==> src/rtl/conv_pkg.sv <==
// Shared types and helpers for the streaming 3x3 convolution engine.
package conv_pkg;

    typedef enum logic [1:0] {
        S_IDLE  = 2'd0,
        S_RUN   = 2'd1,
        S_DRAIN = 2'd2
    } state_e;

    localparam int unsigned TAPS = 9;

    function automatic int unsigned ACC_W(input int unsigned data_w);
        return 2 * data_w + 4;
    endfunction

    // Clamp a sign-extended value into the signed range of an out_w-bit result.
    function automatic logic signed [63:0] saturate(input logic signed [63:0] x,
                                                    input int unsigned out_w);
        logic signed [63:0] hi;
        logic signed [63:0] lo;
        hi = (64'sd1 <<< (out_w - 1)) - 64'sd1;
        lo = -(64'sd1 <<< (out_w - 1));
        if (x > hi) return hi;
        if (x < lo) return lo;
        return x;
    endfunction

endpackage

==> src/rtl/conv_window_3x3.sv <==
// Two line buffers plus a 3x3 shift-register window; everything moves only on shift_i.
module conv_window_3x3
    import conv_pkg::*;
#(
    parameter int unsigned DATA_W = 8,
    parameter int unsigned IMG_W  = 32,
    parameter int unsigned COL_W  = 5
) (
    input  logic                         clk,
    input  logic                         shift_i,
    input  logic [COL_W-1:0]             col_i,
    input  logic [DATA_W-1:0]            pix_i,
    output logic [TAPS-1:0][DATA_W-1:0]  win_o
);

    logic [DATA_W-1:0] lb0_q [IMG_W];
    logic [DATA_W-1:0] lb1_q [IMG_W];
    logic [DATA_W-1:0] win_q [3][3];

    // lb0 holds row-1, lb1 holds row-2 at the same column.
    always_ff @(posedge clk) begin
        if (shift_i) begin
            lb0_q[col_i] <= pix_i;
            lb1_q[col_i] <= lb0_q[col_i];
            for (int unsigned r = 0; r < 3; r++) begin
                win_q[r][0] <= win_q[r][1];
                win_q[r][1] <= win_q[r][2];
            end
            win_q[0][2] <= lb1_q[col_i];
            win_q[1][2] <= lb0_q[col_i];
            win_q[2][2] <= pix_i;
        end
    end

    for (genvar r = 0; r < 3; r++) begin : g_row
        for (genvar c = 0; c < 3; c++) begin : g_col
            assign win_o[r*3+c] = win_q[r][c];
        end
    end

endmodule

==> src/rtl/conv2d_stream_3x3.sv <==
// Streaming 3x3 convolution: frame FSM, raster counters, 3-stage MAC and post-processing.
module conv2d_stream_3x3
    import conv_pkg::*;
#(
    parameter int unsigned DATA_W  = 8,
    parameter int unsigned IMG_W   = 32,
    parameter int unsigned IMG_H   = 32,
    parameter int unsigned OUT_W   = 16,
    parameter int unsigned SHIFT   = 0,
    parameter int unsigned RELU_EN = 0
) (
    input  logic                     clk,
    input  logic                     rst_n,
    input  logic                     start,
    output logic                     busy,
    output logic                     done,
    input  logic                     kernel_we,
    input  logic [TAPS*DATA_W-1:0]   kernel_data,
    input  logic                     in_valid,
    output logic                     in_ready,
    input  logic [DATA_W-1:0]        in_data,
    output logic                     out_valid,
    input  logic                     out_ready,
    output logic [OUT_W-1:0]         out_data,
    output logic                     out_last
);

    localparam int unsigned ACC = ACC_W(DATA_W);
    localparam int unsigned PW  = 2 * DATA_W;
    localparam int unsigned CW  = $clog2(IMG_W);
    localparam int unsigned RW  = $clog2(IMG_H);
    localparam logic [CW-1:0] COL_LAST = CW'(IMG_W - 1);
    localparam logic [RW-1:0] ROW_LAST = RW'(IMG_H - 1);

    state_e                      state_q, state_d;
    logic [CW-1:0]               col_q, col_d;
    logic [RW-1:0]               row_q, row_d;
    logic                        done_q, done_d;
    logic [TAPS-1:0][DATA_W-1:0] kernel_q;
    logic [TAPS-1:0][DATA_W-1:0] win;

    logic                        v1_q, last1_q, v2_q, last2_q;
    logic signed [PW-1:0]        prod_q [TAPS];
    logic                        out_valid_q, out_last_q;
    logic [OUT_W-1:0]            out_data_q, out_data_d;

    logic advance, push, frame_end;
    logic signed [ACC-1:0] acc_c, shifted_c;

    assign advance   = !out_valid_q | out_ready;
    assign in_ready  = (state_q == S_RUN) & advance;
    assign push      = in_valid & in_ready;
    assign frame_end = push & (col_q == COL_LAST) & (row_q == ROW_LAST);

    assign busy      = (state_q != S_IDLE);
    assign done      = done_q;
    assign out_valid = out_valid_q;
    assign out_data  = out_data_q;
    assign out_last  = out_last_q;

    always_comb begin
        state_d = state_q;
        col_d   = col_q;
        row_d   = row_q;
        done_d  = 1'b0;
        case (state_q)
            S_IDLE: begin
                if (start) begin
                    state_d = S_RUN;
                    col_d   = '0;
                    row_d   = '0;
                end
            end
            S_RUN: begin
                if (push) begin
                    if (col_q == COL_LAST) begin
                        col_d = '0;
                        row_d = row_q + RW'(1);
                    end else begin
                        col_d = col_q + CW'(1);
                    end
                    if (frame_end) state_d = S_DRAIN;
                end
            end
            S_DRAIN: begin
                if (out_valid_q && out_ready && out_last_q) begin
                    state_d = S_IDLE;
                    done_d  = 1'b1;
                end
            end
            default: state_d = S_IDLE;
        endcase
    end

    always_ff @(posedge clk) begin
        if (!rst_n) begin
            state_q  <= S_IDLE;
            col_q    <= '0;
            row_q    <= '0;
            done_q   <= 1'b0;
            kernel_q <= '0;
        end else begin
            state_q <= state_d;
            col_q   <= col_d;
            row_q   <= row_d;
            done_q  <= done_d;
            if (state_q == S_IDLE && kernel_we) kernel_q <= kernel_data;
        end
    end

    conv_window_3x3 #(
        .DATA_W (DATA_W),
        .IMG_W  (IMG_W),
        .COL_W  (CW)
    ) u_window (
        .clk     (clk),
        .shift_i (push),
        .col_i   (col_q),
        .pix_i   (in_data),
        .win_o   (win)
    );

    always_comb begin
        acc_c = '0;
        for (int unsigned i = 0; i < TAPS; i++) begin
            acc_c = acc_c + ACC'(prod_q[i]);
        end
        shifted_c = acc_c >>> SHIFT;
        if (RELU_EN != 0 && shifted_c < 0) shifted_c = '0;
        out_data_d = OUT_W'(saturate(64'(shifted_c), OUT_W));
    end

    // Valid/last flags need reset; datapath registers only move with advance.
    always_ff @(posedge clk) begin
        if (!rst_n) begin
            v1_q        <= 1'b0;
            last1_q     <= 1'b0;
            v2_q        <= 1'b0;
            last2_q     <= 1'b0;
            out_valid_q <= 1'b0;
            out_last_q  <= 1'b0;
        end else if (advance) begin
            v1_q        <= push & (row_q >= RW'(2)) & (col_q >= CW'(2));
            last1_q     <= frame_end;
            v2_q        <= v1_q;
            last2_q     <= last1_q;
            out_valid_q <= v2_q;
            out_last_q  <= last2_q;
        end
    end

    always_ff @(posedge clk) begin
        if (advance) begin
            for (int unsigned i = 0; i < TAPS; i++) begin
                prod_q[i] <= $signed(win[i]) * $signed(kernel_q[i]);
            end
            out_data_q <= out_data_d;
        end
    end

endmodule

==> config.mk <==
export PLATFORM = asap7
export DESIGN_NAME = conv2d_stream_3x3
export DESIGN_NICKNAME = d
export VERILOG_FILES = /design/src/rtl/conv_pkg.sv /design/src/rtl/conv_window_3x3.sv /design/src/rtl/conv2d_stream_3x3.sv
export SDC_FILE = /design/constraint.sdc
export NUM_CORES = 2
export LEC_CHECK = 0
export ABC_AREA = 1
export BUFFER_PORTS_ARGS = -buffer_cell BUFx2_ASAP7_75t_R
export CORE_MARGIN = 2.5
export CORE_UTILIZATION = 61
export CORNER = TC
export CTS_BUF_LIST = BUFx8_ASAP7_75t_R BUFx16f_ASAP7_75t_R
export DETAILED_ROUTE_END_ITERATION = 12
export GPL_TIMING_DRIVEN = 0
export HOLD_SLACK_MARGIN = 3.0
export PLACE_DENSITY = 0.78
export SLEW_MARGIN = 20
export SYNTH_ARGS = -nofsm -noshare
export SYNTH_HDL_FRONTEND = slang
export SYNTH_SLANG_ARGS = --single-unit
==> constraint.sdc <==
# times in ps, capacitances in fF
create_clock -name clk -period 1914 [get_ports clk]
set_clock_uncertainty 5 [all_clocks]
set_input_delay 382.8 -clock clk [delete_from_list [all_inputs] [get_ports clk]]
set_output_delay 382.8 -clock clk [all_outputs]
set_load 10 [all_outputs]
Word-level counts from Yosys, hierarchy flattened
Memories as Yosys holds them, arrays and structs flattened. A register that Yosys moved wholly into a read port is not among the register bits.
Index checks and enable logic that the tools add are counted.
{ "totals": {"ff_bits": 107, "latchBits": 0, "ram_bits": 728, "rom_bits": 0, "in_bits": 86, "output_inout_bits": 21, "word_cells": 102, "n_memories": 4} }
{ "op_classes": {"add_sub_neg": 10, "n_mul": 9, "div": 0, "order_cmp": 4, "n_eq_ne": 9, "n_shift": 0, "n_mux": 28, "bitwise_logic": 7, "n_reduce_logical": 11} }
{ "mem_list": {"columns": ["name", "depth", "word_bits", "read_ports", "rd_clocked_by_memory_dff", "wr", "line", "source"], "rows": [
  ["u_window.lb0_q", 32, 8, 1, 1, 1, "conv_window_3x3.sv:16", "logic [DATA_W-1:0] lb0_q [IMG_W];"],
  ["u_window.lb1_q", 32, 8, 1, 1, 1, "conv_window_3x3.sv:17", "logic [DATA_W-1:0] lb1_q [IMG_W];"],
  ["prod_q", 9, 16, 9, 0, 9, "conv2d_stream_3x3.sv:43", "logic signed [PW-1:0] prod_q [TAPS];"],
  ["u_window.win_q", 3, 24, 3, 0, 3, "conv_window_3x3.sv:18", "logic [DATA_W-1:0] win_q [3][3];"]
]} }
{ "ops": {"columns": ["op", "count"], "rows": [
  ["8-bit by 8-bit multiplier with 16-bit output", 9],
  ["20-bit by 16-bit adder with 20-bit output", 4],
  ["16-bit two-way mux", 4],
  ["5-bit two-way mux", 9],
  ["19-bit by 16-bit adder with 20-bit output", 1],
  ["20-bit by 16-bit greater-than comparator with 1-bit output, second input constant", 1],
  ["20-bit by 16-bit less-than comparator with 1-bit output, second input constant", 1],
  ["5-bit case mux with 2 select lines", 2],
  ["18-bit by 16-bit adder with 19-bit output", 1],
  ["17-bit by 16-bit adder with 18-bit output", 1],
  ["16-bit by 16-bit adder with 17-bit output", 1],
  ["5-bit by 1-bit adder with 5-bit output, second input constant", 2],
  ["5-bit == test, second input constant", 2],
  ["5-bit by 2-bit >= comparator with 1-bit output, second input constant", 2],
  ["1-bit two-way mux", 8],
  ["2-bit two-way mux", 4],
  ["2-bit inequality test, second input constant", 4],
  ["4-bit AND reduction", 2],
  ["1-bit AND", 6],
  ["2-bit case mux with 3 select lines", 1],
  ["2-bit nonzero test", 2],
  ["1-bit logical AND", 3],
  ["3-bit AND reduction", 1],
  ["2-bit by 1-bit == test with 1-bit output, second input constant", 1],
  ["6 further kinds", 6]
]} }

Longest topological paths before layout
An unclocked memory read counts as a cell.
{ "depth": {"word_depth": 14, "mapped_depth": 25, "ltp_nobuf": 24} }

Hierarchy
A second synthesis with hierarchy kept.
{ "unflattened": {"hier_cells": 7869, "hier_area_um2": 930.685} }
{ "modules_own_cells": {"columns": ["module", "n_inst", "cells_each", "area_each_um2", "seq_area_each_um2"], "rows": [
  ["conv2d_stream_3x3", 1, 4549, 507.923, 73.192],
  ["conv_window_3x3", 1, 3320, 422.762, 170.294]
]} }

Worst setup path before layout
OpenSTA, ideal clock, no wires.
{ "synth_path": {"path_kind": "in2out", "startpoint": "input out_ready", "endpoint": "output in_ready", "arrival_time_ps": 490.2, "required_ps": 1526.2, "setup_slack_ps": 1036.0, "cell_stages": 3, "n_path_buf": 1, "path_cell_list": "NOR2x1 -> BUFx2 -> NOR2x1"} }
{ "synth_between": {"elab_chain_cells": 2} }
{ "synth_lines": {"columns": ["item", "line", "source"], "rows": [
  ["start: declaration", "conv2d_stream_3x3.sv:23", "input logic out_ready,"],
  ["1-bit bitwise OR", "conv2d_stream_3x3.sv:50", "assign advance = !out_valid_q | out_ready;"],
  ["1-bit AND", "conv2d_stream_3x3.sv:51", "assign in_ready = (state_q == S_RUN) & advance;"],
  ["end: declaration", "conv2d_stream_3x3.sv:20", "output logic in_ready,"]
]} }
No other way between the ends.

Final worst setup path
Ends and elaborated chain as after synthesis.

==> results.md <==
* Std cell rows at ~140
* Clk pin slew, worst setup/hold paths at 16 ps
* Commonest cells after routing, fill and taps aside: AO21x1 (1373), NOR2x1 (1227), INVx1 (1084)
* Warnings, synthesis at 3
* Top post-synthesis cells by area: DFFHQNx1 (28%), AO21x1 (14%), NOR2x1 (12%)
* Root Buffer: BUFx8
* Period utilization at 49.6%
* TritonRoute pass-1 iters at 4
* Predominant post-synthesis flop cell: DFFHQNx1
* Clk sinks at 840
* Worst-margin pin slew at ~200 ps
* Synthesized instance count at 7314
* First-pass GRT wire length at 32.7 mm
* Hold buffer count at CTS at 0
* R2r setup slk at 1052 ps
* Top cell type's share of synthesized area at 28.1%
* Die W at 42.8 um
* Cell variety after synth at 49
* Sequential share of the synthesized area at 28.1%
* Max-cap violations at 0
* CTS tree: built
* Largest net degree at the start of global routing at 25
* DR vias at ~62000
* Total Routing Usage GR at 14.3%
* Setup TNS at 0 ps
* Antenna diodes at 0
* WL per Instance at 2.86 um
* Worst EP arrival at 561 ps
* Die area at 1830 sq um
* # fillers at 7682
* Critical path class: input pin to output port
* Reg2reg start: prod_q[0][143]
* Ys async rst share at 0%
* Syn nets at 7921
* Number of setup violations in the final report at 0
* Startpoint Class: input pin
* Avg Cell Area, Syn at roughly 0.12 sq um
* RSZ-0062 raised after global routing: false
* Post-DRT Antenna Nets at 0
* Initial Utilization at 61.5%
* Fraction of layout cells with a size suffix above 1 at between 20 and 25%
* CTS resizes at 0
* Vias in the first global route at 55469
* Post-CTS Setup Bufs at 0
* HP Class: register to register
* Worst r2r dst: out_data[6]
* Post-synth top area cell: DFFHQNx1
* Vias per cell at 7.94
* Fin. max-slew vios at 0
* Io pins at 107
* Drt drc at 0
* Gpl congestion at roughly 0.64
* Layout area overhead at 4.39%
* R2R depth at 18
* Synth Register Bits at 840
* Commonest non-fill, non-tap cell in the layout: AO21x1
* Status: finished clean
* Nets at 8075
* WL final at 22.5 mm
* Hold path cells at 1
* Clock latency on the worst-skew pair at 116 ps
* Fmax at 1050 MHz
* Pre-CTS WS at around 960 ps
* WHS Endpoint: out_data[15]
* Tmin final at around 950 ps
* Total number of H-tree levels at 2
* Setup ws final at 965 ps
* Slew HR at 37.7%
* Fin. Hold Viols at 0
* Largest fanout on the critical path at 10
* Dpl hpwl at 17.6 mm
* Worst EP required at between 1500 and 2000 ps
* Area of the core at 1420 sq um
* GRT Residual Overflow at 0
* Min-delay src: out_data[15]
* Initial drt markers at around 1600
* I/O Buffers at 105
* Mapped Area at 872 sq um
* Die height at 42.8 um
* Clock tree buffer depth at 3
* Cts bufs inserted at 47
* CP Capture Type: output port
-- state kept, by name, indices dropped and copies added, names as in the netlist, named ones only --
| signal | flops |
|---|---|
| col_q | 5 |
| done | 1 |
| kernel_q | 72 |
| last1_q | 1 |
| last2_q | 1 |
| out_data | 16 |
| out_last | 1 |
| out_valid | 1 |
| prod_q | 144 |
| row_q | 5 |
| state_q | 2 |
| u_window.lb0_q | 256 |
| u_window.lb1_q | 256 |
| u_window.win_q | 72 |
| v1_q | 1 |
| v2_q | 1 |
-- per-stage QoR --
step | util (%) | std cells | area, sq um | hold slack (ps)
floorplan | - | 7314 | 872 | 45.2
global placement | 62.8 | 7767 | 889 | 47.0
detailed placement | 62.8 | 7767 | 889 | 47.1
CTS | 64.2 | 7854 | 910 | 47.0
global route | 64.2 | 7854 | 910 | 48.0
finish | 64.2 | 7854 | 910 | 47.0
-- per-layer routing --
metal / wire length [um] / track usage, % / vias to the layer above / part of all wire [%]
M7: 0 / 0 / - / 0
M6: 6 / 0 / 2 / 0.027
M5: 1070 / 4.20 / 14 / 4.7
M4: 3110 / 3.77 / 567 / 14
M3: 11600 / 31.3 / 5072 / 51
M2: 6750 / 29.9 / 34628 / 30
M1: - / - / 22085 / -
-- critical path, cell delays in order --
cell,delay [ps]
BUFx2,22
NOR2x1,29
BUFx2,45
NOR2x1,31
BUFx2,45
-- final cells by class --
class	count	area, sq um	area share [%]
inverter	1108	49.1	5.40
multi-input combinational	4874	539	59.2
tap	348	10.1	1.12
timing repair buffer	105	7.65	0.841
clock inverter	31	3.81	0.418
sequential	840	245	26.9
buffer	492	38.8	4.27
clock buffer	56	16.7	1.83
-- cell families after synthesis --
kind of cell | count (synthesis) | share of synthesized area [%]
AND/OR/NAND/NOR | 2035 | 21.2
XOR/XNOR | 344 | 6.34
flip-flops | 840 | 28.1
buffers and inverters | 1600 | 10.1
adder cells (fa/ha/maj) | 553 | 12.7
AO/OA/AOI/OAI | 1942 | 21.6
-- Yosys cell counts, types with 3 or more instances --
cell / number
AO21x1: 1373
NOR2x1: 1227
INVx1: 1080
DFFHQNx1: 840
FAx1: 521
BUFx2: 414
NAND2x1: 296
AND2x2: 287
XOR2x2: 286
OAI21x1: 149
AOI21x1: 136
AND3x1: 82
OA211x2: 77
OA21x2: 68
BUFx3: 50
XNOR2x2: 50
AO32x1: 46
NAND3x1: 45
OR3x1: 39
MAJx2: 31
OAI22x1: 30
AO22x1: 23
INVx2: 21
NOR2x2: 20
NOR3x1: 19
AO221x1: 12
BUFx4f: 12
OA22x2: 12
BUFx6f: 11
OR2x2: 10
AOI211x1: 7
XOR2x1: 7
AOI22x1: 6
BUFx12f: 4
NAND2x2: 4
INVx3: 3
-- how the worst max path moves through the flow --
stage,cells after the start,start,end
finish,5,out_ready,in_ready
global route,5,out_ready,in_ready
CTS,5,out_ready,in_ready
detailed placement,5,out_ready,in_ready
global placement,5,out_ready,in_ready
floorplan,3,out_ready,in_ready
Power is not shown: default switching activity piles up to over one toggle a cycle in this logic, so the estimate is an artifact.
